**src/rtl/maxpool_layer_if.sv**
```systemverilog
// maxpool_layer_if
//   Streaming handshake between conv_layer output, the pooling block and
//   the next layer.
//   slave  : pooling block view (consumes data_i, produces data_o)
//   master : environment view (drives upstream vectors and downstream ready)
// Signals
//   start_i  frame restart pulse
//   valid_i  upstream vector valid
//   ready_o  block can accept a vector this cycle
//   data_i   upstream vector, lane k at [k*WORD_SIZE +: WORD_SIZE]
//   valid_o  pooled vector valid
//   ready_i  downstream accepts pooled vector
//   data_o   pooled vector, same lane packing
interface maxpool_layer_if #(
    parameter int WORD_SIZE  = 16,
    parameter int N_CHANNELS = 1
);
    logic                               start_i;
    logic                               valid_i;
    logic                               ready_o;
    logic [WORD_SIZE*N_CHANNELS-1:0]    data_i;
    logic                               valid_o;
    logic                               ready_i;
    logic [WORD_SIZE*N_CHANNELS-1:0]    data_o;

    modport slave (
        input  start_i, valid_i, data_i, ready_i,
        output ready_o, valid_o, data_o
    );

    modport master (
        output start_i, valid_i, data_i, ready_i,
        input  ready_o, valid_o, data_o
    );
endinterface

```
**src/rtl/maxpool_layer.sv**
```systemverilog
// maxpool_layer
//   Non-overlapping 1-D max pooling (window = stride = POOL_SIZE) over the
//   per-position vectors produced by conv_layer. Each lane is a signed
//   WORD_SIZE value; one pooled vector is emitted per completed window.
//   Vectors past the last full window of a frame are consumed and dropped.
// Ports
//   clk_i    clock, rising edge
//   reset_i  synchronous active-high reset
//   mp       maxpool_layer_if.slave handshake bundle
// Build option
//   MAXPOOL_RELU_EN : clamp negative pooled lanes to zero (fused ReLU).
module maxpool_layer #(
    parameter int WORD_SIZE          = 16,
    parameter int N_CHANNELS         = 1,
    parameter int INPUT_LAYER_HEIGHT = 3,
    parameter int POOL_SIZE          = 2
) (
    input  logic               clk_i,
    input  logic               reset_i,
    maxpool_layer_if.slave     mp
);
    localparam int DW     = WORD_SIZE * N_CHANNELS;
    localparam int N_OUT  = INPUT_LAYER_HEIGHT / POOL_SIZE;
    localparam int ACTIVE = N_OUT * POOL_SIZE;
    localparam int FW     = $clog2(INPUT_LAYER_HEIGHT + 1);
    localparam int WW     = $clog2(POOL_SIZE + 1);

    localparam logic [FW-1:0] FRAME_LAST = FW'(INPUT_LAYER_HEIGHT - 1);
    localparam logic [FW-1:0] ACTIVE_END = FW'(ACTIVE);
    localparam logic [WW-1:0] WIN_LAST   = WW'(POOL_SIZE - 1);

    logic [FW-1:0] r_frame_cnt;
    logic [WW-1:0] r_win_cnt;
    logic [DW-1:0] r_acc;
    logic [DW-1:0] r_data_o;
    logic          r_valid_o;

    logic          w_accept;
    logic          w_active;
    logic [DW-1:0] w_win_val;
    logic [DW-1:0] w_out;

    // Stall only while a pooled vector is stuck downstream or a restart is in flight.
    assign mp.ready_o = !mp.start_i && !(r_valid_o && !mp.ready_i);
    assign mp.valid_o = r_valid_o;
    assign mp.data_o  = r_data_o;

    assign w_accept = mp.valid_i && mp.ready_o;
    assign w_active = r_frame_cnt < ACTIVE_END;

    // First vector of a window loads directly; later ones keep the larger lane,
    // ties keep the accumulator.
    always_comb begin
        w_win_val = '0;
        w_out     = '0;
        for (int k = 0; k < N_CHANNELS; k++) begin
            if (r_win_cnt == '0 ||
                $signed(mp.data_i[k*WORD_SIZE +: WORD_SIZE]) >
                $signed(r_acc[k*WORD_SIZE +: WORD_SIZE]))
                w_win_val[k*WORD_SIZE +: WORD_SIZE] = mp.data_i[k*WORD_SIZE +: WORD_SIZE];
            else
                w_win_val[k*WORD_SIZE +: WORD_SIZE] = r_acc[k*WORD_SIZE +: WORD_SIZE];
`ifdef MAXPOOL_RELU_EN
            if (w_win_val[k*WORD_SIZE + WORD_SIZE - 1])
                w_out[k*WORD_SIZE +: WORD_SIZE] = '0;
            else
                w_out[k*WORD_SIZE +: WORD_SIZE] = w_win_val[k*WORD_SIZE +: WORD_SIZE];
`else
            w_out[k*WORD_SIZE +: WORD_SIZE] = w_win_val[k*WORD_SIZE +: WORD_SIZE];
`endif
        end
    end

    always_ff @(posedge clk_i) begin
        if (reset_i) begin
            r_frame_cnt <= '0;
            r_win_cnt   <= '0;
            r_acc       <= '0;
            r_data_o    <= '0;
            r_valid_o   <= 1'b0;
        end else if (mp.start_i) begin
            r_frame_cnt <= '0;
            r_win_cnt   <= '0;
            r_valid_o   <= 1'b0;
        end else begin
            if (r_valid_o && mp.ready_i)
                r_valid_o <= 1'b0;
            if (w_accept) begin
                // A window completing on the same edge as a transfer overrides
                // the clear above, so back-to-back outputs have no bubble.
                if (w_active) begin
                    r_acc <= w_win_val;
                    if (r_win_cnt == WIN_LAST) begin
                        r_data_o  <= w_out;
                        r_valid_o <= 1'b1;
                        r_win_cnt <= '0;
                    end else begin
                        r_win_cnt <= r_win_cnt + WW'(1);
                    end
                end
                if (r_frame_cnt == FRAME_LAST) begin
                    r_frame_cnt <= '0;
                    r_win_cnt   <= '0;
                end else begin
                    r_frame_cnt <= r_frame_cnt + FW'(1);
                end
            end
        end
    end
endmodule
```
**src/flat_wrapper.sv**
```systemverilog
// flat-port wrapper written by rule: the top's interface ports become plain ports
module maxpool_layer_flat 
#(
    parameter int WORD_SIZE          = 16,
    parameter int N_CHANNELS         = 1,
    parameter int INPUT_LAYER_HEIGHT = 3,
    parameter int POOL_SIZE          = 2
)
  (clk_i, reset_i, mp_start_i, mp_valid_i, mp_data_i, mp_ready_i, mp_ready_o, mp_valid_o, mp_data_o);
  maxpool_layer_if #(.WORD_SIZE(WORD_SIZE), .N_CHANNELS(N_CHANNELS)) mp_i ();
  input  logic clk_i;
  input  logic reset_i;
  input wire logic [$bits(mp_i.start_i)-1:0] mp_start_i;
  input wire logic [$bits(mp_i.valid_i)-1:0] mp_valid_i;
  input wire logic [$bits(mp_i.data_i)-1:0] mp_data_i;
  input wire logic [$bits(mp_i.ready_i)-1:0] mp_ready_i;
  output wire logic [$bits(mp_i.ready_o)-1:0] mp_ready_o;
  output wire logic [$bits(mp_i.valid_o)-1:0] mp_valid_o;
  output wire logic [$bits(mp_i.data_o)-1:0] mp_data_o;
  assign mp_i.start_i = mp_start_i;
  assign mp_i.valid_i = mp_valid_i;
  assign mp_i.data_i = mp_data_i;
  assign mp_i.ready_i = mp_ready_i;
  assign mp_ready_o = mp_i.ready_o;
  assign mp_valid_o = mp_i.valid_o;
  assign mp_data_o = mp_i.data_o;
  maxpool_layer #(.WORD_SIZE(WORD_SIZE), .N_CHANNELS(N_CHANNELS), .INPUT_LAYER_HEIGHT(INPUT_LAYER_HEIGHT), .POOL_SIZE(POOL_SIZE)) u_core (.clk_i(clk_i), .reset_i(reset_i), .mp(mp_i));
endmodule
```
**config.mk**
```make
export PLATFORM = asap7
export DESIGN_NAME = maxpool_layer_flat
export DESIGN_NICKNAME = d
export VERILOG_FILES = /design/src/rtl/maxpool_layer_if.sv /design/src/rtl/maxpool_layer.sv /design/src/flat_wrapper.sv
export SDC_FILE = /design/constraint.sdc
export NUM_CORES = 1
export LEC_CHECK = 0
export BUFFER_PORTS_ARGS = -buffer_cell BUFx4_ASAP7_75t_R
export CORE_MARGIN = 3
export CORE_UTILIZATION = 45
export CORNER = TC
export CTS_CLUSTER_DIAMETER = 15
export DETAILED_ROUTE_END_ITERATION = 7
export PLACE_DENSITY_LB_ADDON = 0.1
export SLEW_MARGIN = 20
export SYNTH_ARGS = -nofsm -noshare
export SYNTH_HDL_FRONTEND = slang
export SYNTH_SLANG_ARGS = --single-unit
```
**constraint.sdc**
```tcl
# times in ps, capacitances in fF
create_clock -name clk_i -period 900 [get_ports clk_i]
set_input_delay 180 -clock clk_i [delete_from_list [all_inputs] [get_ports clk_i]]
set_output_delay 180 -clock clk_i [all_outputs]
set_load 1 [all_outputs]
```
## Word level (Yosys, flattened, before mapping)

Index checks and enable logic that the tools add are counted.

- Add/subtract/negate cells: 2
- Magnitude comparators: 2
- Eq/ne operators: 2
- Multiplexer cells: 9
- Bitwise gates (word level): 1
- Reduce and logical (&&, ||, !) cells: 14

Operators with widths:

| cell | number |
|---|---|
| 16-bit greater-than comparator | 1 |
| 16-bit 2-to-1 mux | 1 |
| 2-bit 2-to-1 mux | 4 |
| 2-bit by 1-bit adder with 2-bit output, second input constant | 2 |
| 1-bit logical AND | 4 |
| 1-bit 2-to-1 mux | 4 |
| 4-bit AND reduction | 1 |
| 1-bit zero test | 3 |
| 3-bit AND reduction | 1 |
| 2-bit by 1-bit equality test with 1-bit output, second input constant | 1 |
| 2-bit equality test, second input constant | 1 |
| 2-bit zero test | 1 |
| 2-bit less-than comparator, second input constant | 1 |
| 2-bit AND reduction | 1 |
| 2-bit nonzero test | 1 |
| 2-bit OR reduction | 1 |
| 1-bit logical OR | 1 |
| 1-bit inverter | 1 |

- Register bits after elaboration: 37
- Output and inout bits: 18

## Longest topological paths before layout

Gate-level depths: netlist of run 1.

- Depth in word-level cells: 6
- Depth in mapped cells: 9

## Least setup slack after synthesis of run 1

OpenSTA, ideal clock, no wires.

- Path type: input port to flip-flop
- Start: in mp_data_i[11]
- End: reg u_core.r_acc[13]
- Setup time: 17.4 ps
- Arrival time: 413.3 ps
- Setup slack: 469.2 ps
- Stages: 8
- Buffers on the path: 2
- Path through: XNOR2x2 > OR4x1 > OR2x2 > OA211x2 > BUFx6f > AOI21x1 > BUFx6f > OA21x2

- Cells in the longest elaborated chain, start to end: 3

RTL lines:

| element | RTL line | text |
|---|---|---|
| start: declaration | flat_wrapper.sv:15 | `input wire logic [$bits(mp_i.data_i)-1:0] mp_data_i;` |
| 16-bit greater-than comparator | maxpool_layer.sv:58 | `$signed(mp.data_i[k*WORD_SIZE +: WORD_SIZE]) >` |
| 1-bit logical OR | maxpool_layer.sv:57 | `if (r_win_cnt == '0 \|\|` |
| 16-bit 2-to-1 mux | maxpool_layer.sv:57 |  |
| end signal: assignment | maxpool_layer.sv:92 | `r_acc <= w_win_val;` |
| end: declaration | maxpool_layer.sv:34 | `logic [DW-1:0] r_acc;` |

No other way between the ends.
A chain may end at the register's enable or synchronous reset.

## Worst setup path in the final report of run 1

- Start: in mp_data_i[12]
- End: reg u_core.r_data_o[1], in the netlist u_core.mp.data_o[1]

- Cells in the longest elaborated chain, start to end: 3

RTL lines:

| element | RTL line | text |
|---|---|---|
| 16-bit greater-than comparator | maxpool_layer.sv:58 |  |
| 1-bit logical OR | maxpool_layer.sv:57 |  |
| 16-bit 2-to-1 mux | maxpool_layer.sv:57 |  |
| end signal: assignment | maxpool_layer.sv:94 | `r_data_o <= w_out;` |
| end: declaration | maxpool_layer.sv:35 | `logic [DW-1:0] r_data_o;` |

No other way between the ends.

==> impl_summary.txt, run 1 <==
----------------------------------------------------
[Floorplanning]
  Row count ... 32
  Count of pins on the block boundary ... 39
  Die Span X ... 14.9 um
  Vertical die dimension ... 14.9 um
  Die outline area ... 222 sq um
  Standard cell core area ... 76.5 sq um
  Initial cell density of the core ... 46.7%

[Worst setup path]
  CP Class ... primary input to flip-flop
  Required time at the worst-slack endpoint ... 941 ps
  Series of cell instances along the critical path ... BUFx4 > AO22x1 > OA211x2 > AO221x1 > AO221x1 > BUFx3 > NAND2x2 > OA211x2
  CP max stage delay ... 62 ps
  Timing startpoint of the critical path ... mp_data_i[12]
  Slowest library cell on the worst path ... AO221x1_ASAP7_75t_R
  CP arrival ... 511 ps
  Startpoint of the most critical register-to-register path ... u_core.r_acc[12]$_SDFFE_PP0P_
  Kind of start point of the critical path ... primary input
  Maximum net fanout on the critical path ... 22
  Critical Path End Type ... flip-flop

[Power and ir drop]
  Seq pwr share ... 45.5%
  Final Power ... 0.134 mW
  Leak ... 34.8 nW
  Power spent charging and discharging nets ... 0.0434 mW
  Internal cell power ... 0.0907 mW
  Worst vdd ir ... 0.727 mV
  PD cells ... 3290 nW/um^2
  Switching power as a share of total power ... 32.3%
  Relative contribution of combinational cells to total power ... 31.3%
  Clk network pwr share ... 23.2%

[STA]
  Final number of setup-violating endpoints ... 0
  Final min period ... 470 ps
  Worst slew pin tran ... 206 ps
  Fin worst setup slack ... 430 ps
  Hold slack ... 65.6 ps
  Period utilisation layout ... 52.3%
  Setup TNS after final layout ... 0 ps
  Final-report max-slew violation count ... 0
  Largest clock skew in the final design ... 5.35 ps
  Final Hold Fails ... 0
  Worst slew margin relative to its limit ... 35.6%
  Max Fclk ... 2130 MHz
  Setup repair after global routing missed its margin ... false

[Min path]
  Min-Delay Path Class ... flip-flop to flip-flop
  Origin of the worst min-delay path ... u_core.mp.data_o[7]$_SDFFE_PP0P_

[Synthesis]
  Total number of yosys warnings ... 1
  Largest area contributor in the netlist ... DFFHQNx1_ASAP7_75t_R
  Total of flip-flops plus latches after synthesis ... 37
  Average instance area after synthesis ... 0.122 sq um
  Gate count of the mapped netlist ... 294
  Synthesized cell area ... 35.7 sq um
  Post-Synthesis Net Count ... 315
  Synth area leaders ... DFFHQNx1_ASAP7_75t_R, AO221x1_ASAP7_75t_R, AND2x2_ASAP7_75t_R, AOI211x1_ASAP7_75t_R, INVx1_ASAP7_75t_R
  Area share of the largest cell type after synthesis ... 30.2%
  Post-synthesis sequential area ratio ... 30.2%
  Synth unique cells ... 29

[Global routing]
  Global-route usage over all layers ... 4.22%
  First-pass GRT wire length ... 1.23 mm
  Largest net degree at the start of global routing ... 35
  Number of global-route vias before repair ... 2359
  Total overflow reported by the global router ... 0

[Clocking]
  Clock-pin slew on the worst setup and hold paths ... 36 ps
  Count of hold-fix buffers inserted at cts ... 0
  Cell chosen for the clock root ... BUFx2_ASAP7_75t_R
  Post-CTS sizing ... 0
  Clock tree from TritonCTS ... done
  Clock insertion delay at the later pin of the skew report ... 54 ps
  Clock tree sinks ... 37
  Number of buffers created by CTS ... 5
  H-tree level count ... 2
  Setup Fix Bufs, Post-CTS ... 0
  Maximum clock insertion buffer count ... 2

[Run status]
  Run status ... completed

[Job]
  Total of max-cap violations ... 0

[Cells and area]
  Util after Layout ... 53.2%
  Post-layout instance count excluding filler cells ... 385
  Share of layout cells above drive strength 1 ... 39.3%
  Cell area after layout ... 40.7 sq um
  Fill cell total of the finished layout ... 457
  Number of nets at the end of the flow ... 341
  Most common cell after layout, fill and taps aside ... INVx1_ASAP7_75t_R
  Most frequent cells in the layout ... INVx1_ASAP7_75t_R, BUFx4_ASAP7_75t_R, DFFHQNx1_ASAP7_75t_R, AND2x2_ASAP7_75t_R, OA21x2_ASAP7_75t_R
  Diodes inserted ... 0
  P&R area growth vs syn ... 14.0%

[Drt]
  Total wirelength of the detailed-routed design ... 796 um
  1st-iter DRT viols ... 113
  Drt first pass iters ... 3
  Count of antenna-violating nets left after detailed routing ... 0
  DRC errors left ... 0
  Routed length per placed instance ... 2.07 um
  Via count of the routed design ... 2584
  Routed via count divided by cell count ... 6.71

[Placed design]
  Setup slack after placement ... 375 ps
  Area post-placement ... 39.9 sq um
  # placed instances ... 377
  HPWL Detailed ... 590 um
  Final weighted congestion in routability-driven placement ... 0.570
  Count of input and output buffers ... 38

----------------------------------------------------
-- state kept, by name, summed over array words and instances (netlist names) --
register            flops
u_core.r_win_cnt        2
u_core.mp.data_o       16
u_core.mp.valid_o       1
u_core.r_frame_cnt      2
u_core.r_acc           16
-- final timing paths --
check                                     endpoint  slack [ps]  cells past startpoint
setup / recovery  u_core.mp.data_o[1]$_SDFFE_PP0P_         430                      8
hold / removal    u_core.mp.data_o[7]$_SDFFE_PP0P_          66                      2
setup reg to reg  u_core.mp.data_o[1]$_SDFFE_PP0P_         503                      7
hold reg to reg   u_core.mp.data_o[7]$_SDFFE_PP0P_          66                      2
-- worst max-delay path: cells and delay by family --
family / cells / cell delay [ps]
and+or+nand+nor: 1 / 50
buffers and inverters: 2 / 76
AOI/OAI and AO/OA: 5 / 197
-- final cells by class --
cell class / instances / area, sq um / share of cell area, %
clock buffer: 8 / 0.802 / 1.97
timing repair buffer: 39 / 3.97 / 9.74
inverter: 53 / 2.32 / 5.69
sequential: 37 / 10.8 / 26.5
tap: 64 / 1.87 / 4.58
multi-input combinational: 184 / 21.0 / 51.5
-- routing by layer --
layer	wire (um)	part of all wire (%)	GRT usage [%]	vias up
M6	0	0	0	0
M2	339	43	9.64	1397
M5	31	3.9	1.36	0
M7	0	0	0	-
M4	60	7.5	1.69	27
M3	365	46	7.83	96
M1	-	-	-	1064
-- power by group through the flow --
stage / clock network [mW] / registers [mW] / logic, mW
floorplan: 0 / 0.0621 / 0.0366
global placement: 0 / 0.0632 / 0.0418
detailed placement: 0 / 0.0633 / 0.0420
CTS: 0.0313 / 0.0611 / 0.0421
global route: 0.0328 / 0.0614 / 0.0442
finish: 0.0311 / 0.0610 / 0.0420
-- synthesized netlist by cell type --
library cell,count
BUFx6f_ASAP7_75t_R,2
NAND3x1_ASAP7_75t_R,1
NAND2x1_ASAP7_75t_R,6
XOR2x2_ASAP7_75t_R,3
OA211x2_ASAP7_75t_R,8
NOR2x1_ASAP7_75t_R,6
AO221x1_ASAP7_75t_R,20
AOI21x1_ASAP7_75t_R,2
OAI21x1_ASAP7_75t_R,1
DFFHQNx1_ASAP7_75t_R,37
OR4x1_ASAP7_75t_R,3
BUFx2_ASAP7_75t_R,16
OR5x1_ASAP7_75t_R,3
OR2x2_ASAP7_75t_R,6
INVx1_ASAP7_75t_R,53
AND4x1_ASAP7_75t_R,14
XNOR2x1_ASAP7_75t_R,4
AO22x1_ASAP7_75t_R,2
XNOR2x2_ASAP7_75t_R,6
AND2x2_ASAP7_75t_R,33
OA22x2_ASAP7_75t_R,1
OA21x2_ASAP7_75t_R,21
AND3x1_ASAP7_75t_R,3
AO21x1_ASAP7_75t_R,19
AOI211x1_ASAP7_75t_R,15
BUFx3_ASAP7_75t_R,2
OR3x1_ASAP7_75t_R,3
NAND2x2_ASAP7_75t_R,1
AOI22x1_ASAP7_75t_R,3
-- cells by family (layout without fill, tap and decap cells) --
group           after synthesis  count (layout)  synth area share [%]
compound gates               92              92                  32.1
flops                        37              37                  30.2
simple gates                 79              79                  20.6
buf+inv                      73             100                  11.1
xor+xnor                     13              13                  6.00
Note: power is estimated with default switching activity, not from simulation.
==> run 2, diff against run 1 <==
ABC_AREA = 1   (was unset)
clock period = 460 ps   (was 900 ps; I/O delays follow)
==> run 2 against run 1 <==
Utilization is 0.47 points higher. Cell count is 3.6% higher. Largest cell class unchanged. Sequential share of layout area is 0.55 points lower. Non-clock buffer count is 3 higher. Largest power group unchanged. Critical path depth is 1 higher.
==> impl_summary.txt, run 2 <==
----------------------------------------------------
[Clocking]
  Clock tree from TritonCTS ... done
  Number of buffers created by CTS ... 5 (unchanged)
  Clock insertion delay at the later pin of the skew report ... 52 ps (-2 ps)
  Count of hold-fix buffers inserted at cts ... 0 (unchanged)
  Cell chosen for the clock root ... BUFx2_ASAP7_75t_R
  Maximum clock insertion buffer count ... 2 (unchanged)
  Setup Fix Bufs, Post-CTS ... 0 (unchanged)
  Post-CTS sizing ... 0 (unchanged)
  Clock-pin slew on the worst setup and hold paths ... 33 ps (-4 ps)
  H-tree level count ... 2 (unchanged)
  Clock tree sinks ... 37 (unchanged)

[Worst setup path]
  Reg-to-reg setup timing slack ... 107 ps (-396 ps)
  Required time at the worst-slack endpoint ... 506 ps (-435 ps)
  CP arrival ... 399 ps (-112 ps)
  Startpoint of the most critical register-to-register path ... u_core.r_acc[14]$_SDFFE_PP0P_
  Critical Path End Type ... flip-flop
  Reg-to-reg endpoint ... u_core.mp.data_o[8]$_SDFFE_PP0P_
  Cell depth of the worst flop-to-flop path ... 9 (+2)
  Maximum net fanout on the critical path ... 16 (-27%)
  Kind of start point of the critical path ... flip-flop
  CP Class ... flip-flop to flip-flop

[Synthesis]
  Total number of yosys warnings ... 1 (unchanged)
  Post-synthesis sequential area ratio ... 29.4% (-0.76 points)
  Synth area leaders ... DFFHQNx1_ASAP7_75t_R, AOI21x1_ASAP7_75t_R, NAND2x2_ASAP7_75t_R, AO21x1_ASAP7_75t_R, OAI21x1_ASAP7_75t_R
  Synthesized cell area ... 36.7 sq um (+2.6%)
  Post-Synthesis Net Count ... 320 (+1.6%)
  Share of synthesized flip-flops with an asynchronous set or reset ... 0% (unchanged)
  Total of flip-flops plus latches after synthesis ... 37 (unchanged)
  Largest area contributor in the netlist ... DFFHQNx1_ASAP7_75t_R
  Most used standard cell by instance count after synthesis ... INVx1_ASAP7_75t_R
  Area share of the largest cell type after synthesis ... 29.4% (-0.76 points)
  Top flip-flop cell by instance count after synthesis ... DFFHQNx1_ASAP7_75t_R
  Post-synth top cells ... INVx1_ASAP7_75t_R, AOI21x1_ASAP7_75t_R, DFFHQNx1_ASAP7_75t_R
  Synth unique cells ... 27 (-6.9%)
  Average instance area after synthesis ... 0.123 sq um (+0.85%)
  Gate count of the mapped netlist ... 299 (+1.7%)

[Run status]
  Run status ... completed

[STA]
  Final number of setup-violating endpoints ... 0 (unchanged)
  Fin worst setup slack ... 107 ps (-323 ps)
  Worst slew pin tran ... 166 ps (-39.9 ps)
  Setup TNS after final layout ... 0 ps (unchanged)
  Final min period ... 353 ps
  Setup repair after global routing missed its margin ... false
  Final Hold Fails ... 0 (unchanged)
  Final-report max-slew violation count ... 0 (unchanged)
  Max Fclk ... 2830 MHz
  Largest clock skew in the final design ... 5.09 ps (-0.263 ps)
  Worst slew margin relative to its limit ... 48.1% (+12 points)
  Period utilisation layout ... 76.7%

[Placed design]
  # placed instances ... 392 (+4.0%)
  Setup slack after placement ... 71.2 ps (-303 ps)
  Count of input and output buffers ... 38 (unchanged)
  Final weighted congestion in routability-driven placement ... 0.527 (-7.5%)
  HPWL Detailed ... 563 um (-4.7%)

[Power and ir drop]
  PD cells ... 4990 nW/um^2 (+52%)
  Internal cell power ... 0.140 mW (+54%)
  Seq pwr share ... 50.6% (+5.1 points)
  Final Power ... 0.208 mW (+55%)
  Leak ... 35.6 nW (+2.3%)
  Worst vdd ir ... 1.35 mV (+86%)
  Power spent charging and discharging nets ... 0.0679 mW (+57%)
  Switching power as a share of total power ... 32.7% (+0.35 points)
  Clk network pwr share ... 22.5% (-0.7 points)
  Relative contribution of combinational cells to total power ... 26.9% (-4.4 points)

[Floorplanning]
  Die Span X ... 15.0 um (+0.76%)
  Die outline area ... 226 sq um (+1.5%)
  Row count ... 32 (unchanged)
  Vertical die dimension ... 15.0 um (+0.76%)
  Count of pins on the block boundary ... 39 (unchanged)
  Standard cell core area ... 77.4 sq um (+1.2%)
  Initial cell density of the core ... 47.3% (+0.62 points)

[Drt]
  Routed via count divided by cell count ... 5.89 (-12%)
  DRC errors left ... 0 (unchanged)
  1st-iter DRT viols ... 27 (-76%)
  Routed length per placed instance ... 1.75 um (-15%)
  Count of antenna-violating nets left after detailed routing ... 0 (unchanged)
  Via count of the routed design ... 2352 (-9.0%)
  Drt first pass iters ... 2 (-1)
  Total wirelength of the detailed-routed design ... 699 um (-12%)

[Cells and area]
  Util after Layout ... 53.7% (+0.47 points)
  Most common cell after layout, fill and taps aside ... INVx1_ASAP7_75t_R
  Share of layout cells above drive strength 1 ... 29.3% (-10 points)
  P&R area growth vs syn ... 13.5%
  Number of nets at the end of the flow ... 356 (+4.4%)
  Diodes inserted ... 0 (unchanged)
  Post-layout instance count excluding filler cells ... 399 (+3.6%)
  Fill cell total of the finished layout ... 454 (-0.66%)
  Most frequent cells in the layout ... INVx1_ASAP7_75t_R, AOI21x1_ASAP7_75t_R, BUFx4_ASAP7_75t_R, DFFHQNx1_ASAP7_75t_R, AO21x1_ASAP7_75t_R

[Global routing]
  Layer carrying the most global-route usage ... M2
  Number of global-route vias before repair ... 2280 (-3.3%)
  Largest net degree at the start of global routing ... 34 (-2.9%)
  Global Route M3 Usage ... 6.06% (-1.8 points)
  M4 layer usage reported by global route ... 2.38% (+0.69 points)
  First-pass GRT wire length ... 1.12 mm (-9.0%)
  Global-route usage over all layers ... 3.79% (-0.44 points)
  GRT M2 Usage ... 8.67% (-0.98 points)
  Total overflow reported by the global router ... 0 (unchanged)

[Min path]
  Origin of the worst min-delay path ... u_core.r_win_cnt[1]$_SDFFE_PP0P_
  Hold-critical path endpoint ... u_core.r_win_cnt[1]$_SDFFE_PP0P_
  Depth of the worst hold-timing path ... 2 (unchanged)
  Min-Delay Path Class ... flip-flop to flip-flop

[Job]
  Total of max-cap violations ... 0 (unchanged)

----------------------------------------------------
run 2: cell types whose count changed in the layout (fill, tap and decap cells not counted), moves of 19 or more:
cell | before | now
OA21x2_ASAP7_75t_R | 21 | 2
NAND2x2_ASAP7_75t_R | 1 | 21
AOI21x1_ASAP7_75t_R | 2 | 39
AND2x2_ASAP7_75t_R | 33 | 5
NAND2x1_ASAP7_75t_R | 6 | 30
OAI21x1_ASAP7_75t_R | 1 | 24
AO221x1_ASAP7_75t_R | 20 | 0
run 2: cell type report:
type                            instances  area, sq um  share of cell area (%)
Multi-Input combinational cell        194         21.7                    52.1
Sequential cell                        37         10.8                    25.9
Timing Repair Buffer                   42         4.29                    10.3
Inverter                               55         2.43                    5.85
Tap cell                               64         1.87                    4.49
Clock buffer                            7        0.554                    1.33
run 2: logic make-up (layout without fill, tap and decap cells):
family                   after synthesis  in the layout  share of synthesized area, %
adder cells (fa/ha/maj)                2              2                         0.716
AND/OR/NAND/NOR                       77             77                          23.1
AO/OA/AOI/OAI                        104            104                          30.5
XOR/XNOR                              11             11                          4.85
flip-flops                            37             37                          29.4
buffers and inverters                 68            104                          11.5
run 2: worst max path at each step:
stage / startpoint / endpoint / slack, ps / depth (start not counted)
2_1_floorplan: mp_data_i[6] / u_core.mp.data_o[8]$_SDFFE_PP0P_ / 131 / 11
3_3_place_gp: mp_data_i[6] / u_core.mp.data_o[3]$_SDFFE_PP0P_ / 74 / 12
3_5_place_dp: mp_data_i[6] / u_core.mp.data_o[6]$_SDFFE_PP0P_ / 71 / 12
4_1_cts: u_core.r_acc[6]$_SDFFE_PP0P_ / u_core.mp.data_o[12]$_SDFFE_PP0P_ / 107 / 9
5_1_grt: u_core.r_acc[14]$_SDFFE_PP0P_ / u_core.r_acc[2]$_SDFFE_PP0P_ / 93 / 11
6_report: u_core.r_acc[14]$_SDFFE_PP0P_ / u_core.mp.data_o[8]$_SDFFE_PP0P_ / 107 / 9
run 2: critical path: stages, from the launching register on:
cell	delay (ps)
DFFHQNx1_ASAP7_75t_R	80
XOR2x2_ASAP7_75t_R	42
NAND2x2_ASAP7_75t_R	20
NOR2x2_ASAP7_75t_R	17
NAND3x2_ASAP7_75t_R	17
OAI21x1_ASAP7_75t_R	18
AOI21x1_ASAP7_75t_R	81
OAI21x1_ASAP7_75t_R	32
NAND2x2_ASAP7_75t_R	22
AOI21x1_ASAP7_75t_R	12
run 2: power by group through the flow:
stage                     Clock [mW]  Combinational, mW  Sequential (mW)
after floorplan                    0             0.0475            0.109
after detailed placement           0             0.0563            0.109
after global placement             0             0.0560            0.109
after global routing          0.0504             0.0590            0.106
final                         0.0467             0.0559            0.105
after CTS                     0.0477             0.0564            0.105
run 2: through the flow:
step           hold WS (ps)  instance area (sq um)
6_report               64.6                   41.6
5_1_grt                67.1                   41.6
4_1_cts                65.1                   41.6
3_5_place_dp           66.0                   41.0
3_3_place_gp           65.7                   41.0
2_1_floorplan          63.1                   36.7
run 2: per-layer routing:
| metal | vias up | routed length [um] |
|---|---|---|
| M2 | 1229 | 311 |
| M4 | 25 | 75 |
| M5 | 0 | 39 |
| M1 | 1014 | - |
| M6 | 0 | 0 |
| M7 | - | 0 |
| M3 | 84 | 273 |
==> run 3, diff against run 2 <==
clock period = 350 ps   (was 460 ps; I/O delays follow)
==> run 3 against run 2 <==
Critical path depth rose by 2. Clock skew about the same. Sequential power is 30% higher. Highest routed layer unchanged.
==> impl_summary.txt, run 3 (synthesis results as in run 2) <==
----------------------------------------------------
[Worst setup path]
  CP Class ... flip-flop to flip-flop
  CP max stage delay ... 73 ps (-8 ps)
  Series of cell instances along the critical path ... XOR2x2 > NAND2x1 > NOR2x1 > NAND2x1 > OAI21x1 > INVx2 > AOI21x1 > BUFx6f > NAND2x1 > NAND2x1 > AOI21x1
  Slowest library cell on the worst path ... DFFHQNx1_ASAP7_75t_R
  CP arrival ... 352 ps (-47 ps)
  Cell repeated most along the worst path ... NAND2x1_ASAP7_75t_R
  Cell depth of the worst flop-to-flop path ... 11 (+2)
  Critical Path End Type ... flip-flop
  Reg-to-reg setup timing slack ... 37 ps (-70 ps)
  Maximum net fanout on the critical path ... 6 (-10)
  Kind of start point of the critical path ... flip-flop
  Required time at the worst-slack endpoint ... 389 ps (-117 ps)

[STA]
  Max Fclk ... 3190 MHz (+13%)
  Setup TNS after final layout ... 0 ps (unchanged)
  Period utilisation layout ... 89.4% (+13 points)
  Worst slew margin relative to its limit ... 62.9% (+15 points)
  Setup repair after global routing missed its margin ... false
  Largest clock skew in the final design ... 5.12 ps (+0.0263 ps)
  Final-report max-slew violation count ... 0 (unchanged)
  Final number of setup-violating endpoints ... 0 (unchanged)
  Hold slack ... 52.4 ps (-12.1 ps)
  Final Hold Fails ... 0 (unchanged)
  Final min period ... 313 ps (-39.9 ps)
  Worst slew pin tran ... 119 ps (-47.5 ps)

[Placed design]
  # placed instances ... 401 (+2.3%)
  Area post-placement ... 41.9 sq um (+2.2%)
  Count of input and output buffers ... 38 (unchanged)
  Final weighted congestion in routability-driven placement ... 0.531 (+0.76%)
  HPWL Detailed ... 573 um (+1.8%)

[Drt]
  Count of antenna-violating nets left after detailed routing ... 0 (unchanged)
  DRC errors left ... 0 (unchanged)
  Total wirelength of the detailed-routed design ... 723 um (+3.4%)
  Routed length per placed instance ... 1.77 um (+0.90%)
  Drt first pass iters ... 2 (unchanged)
  Routed via count divided by cell count ... 5.99 (+1.6%)
  Via count of the routed design ... 2450 (+4.2%)
  1st-iter DRT viols ... 40 (+48%)

[Clocking]
  Count of hold-fix buffers inserted at cts ... 0 (unchanged)
  Clock insertion delay at the later pin of the skew report ... 54 ps (+3 ps)
  Post-CTS sizing ... 0 (unchanged)
  Clock-pin slew on the worst setup and hold paths ... 34 ps (+2 ps)
  Number of buffers created by CTS ... 5 (unchanged)
  Clock tree sinks ... 37 (unchanged)
  Setup Fix Bufs, Post-CTS ... 0 (unchanged)
  Cell chosen for the clock root ... BUFx2_ASAP7_75t_R
  Maximum clock insertion buffer count ... 2 (unchanged)
  Clock tree from TritonCTS ... done
  H-tree level count ... 2 (unchanged)

[Run status]
  Run status ... completed

[Floorplanning]
  Standard cell core area ... 77.4 sq um (unchanged)
  Die Span X ... 15.0 um (unchanged)
  Vertical die dimension ... 15.0 um (unchanged)
  Die outline area ... 226 sq um (unchanged)
  Count of pins on the block boundary ... 39 (unchanged)
  Initial cell density of the core ... 47.3% (unchanged)
  Row count ... 32 (unchanged)

[Min path]
  Depth of the worst hold-timing path ... 3 (+1)
  Min-Delay Path Class ... primary input to flip-flop

[Cells and area]
  Post-layout instance count excluding filler cells ... 409 (+2.5%)
  Most common cell after layout, fill and taps aside ... INVx1_ASAP7_75t_R
  Most frequent cells in the layout ... INVx1_ASAP7_75t_R, AOI21x1_ASAP7_75t_R, BUFx4_ASAP7_75t_R, DFFHQNx1_ASAP7_75t_R, AO21x1_ASAP7_75t_R
  Diodes inserted ... 0 (unchanged)
  Number of nets at the end of the flow ... 365 (+2.5%)
  P&R area growth vs syn ... 16.6%
  Cell area after layout ... 42.7 sq um (+2.8%)
  Share of layout cells above drive strength 1 ... 31.3% (+2.1 points)

[Global routing]
  Total overflow reported by the global router ... 0 (unchanged)
  Number of global-route vias before repair ... 2307 (+1.2%)
  Global-route usage over all layers ... 4.00% (+0.21 points)
  Largest net degree at the start of global routing ... 34 (unchanged)
  First-pass GRT wire length ... 1.17 mm (+4.6%)

[Job]
  Total of max-cap violations ... 0 (unchanged)

[Power and ir drop]
  Worst vdd ir ... 1.55 mV (+15%)
  Leak ... 37.6 nW (+5.7%)
  PD cells ... 6900 nW/um^2 (+38%)
  Final Power ... 0.295 mW (+42%)

----------------------------------------------------
run 3: worst paths after layout:
path / from / endpoint
max: u_core.r_acc[5]$_SDFFE_PP0P_ / u_core.r_acc[2]$_SDFFE_PP0P_
min: mp_ready_i / u_core.mp.valid_o$_SDFF_PP0_
max reg2reg: u_core.r_acc[5]$_SDFFE_PP0P_ / u_core.r_acc[2]$_SDFFE_PP0P_
min reg2reg: u_core.r_win_cnt[1]$_SDFFE_PP0P_ / u_core.r_win_cnt[1]$_SDFFE_PP0P_
run 3: layout make-up:
type / count / area, sq um
Sequential cell: 37 / 10.8
Multi-Input combinational cell: 194 / 21.7
Clock buffer: 8 / 0.802
Tap cell: 64 / 1.87
Timing Repair Buffer: 51 / 5.19
Inverter: 55 / 2.43
Fill cell: 444 / 34.7
run 3: report_power, final:
part / leakage [nW] / switching [mW] / total [mW] / internal, mW
clock: 0.921 / 0.0425 / 0.0792 / 0.0368
combinational: 28.5 / 0.0454 / 0.0791 / 0.0337
sequential: 8.22 / 0.00607 / 0.136 / 0.130
total: 37.6 / 0.0939 / 0.295 / 0.201
run 3: critical path, delay by kind of cell, from the launching register on:
kind	cells	cell delay, ps
simple gates	5	90
flops	1	73
compound gates	3	54
xor+xnor	1	37
buf+inv	2	43
run 3: metal layers:
layer | track usage, % | wire [um] | vias to the layer above
M1 | - | - | 1033
M2 | 9.41 | 327 | 1289
M3 | 6.35 | 282 | 98
M4 | 2.40 | 77 | 30
M5 | 1.58 | 35 | 0
M6 | 0 | 0 | 0
M7 | 0 | 0 | -
run 3: stage by stage:
step                setup slack (ps)  utilization (%)
floorplan                       34.5                -
global placement                14.6             54.2
detailed placement              11.7             54.2
CTS                             36.3             55.2
global route                    21.1             55.2
finish                          37.0             55.2
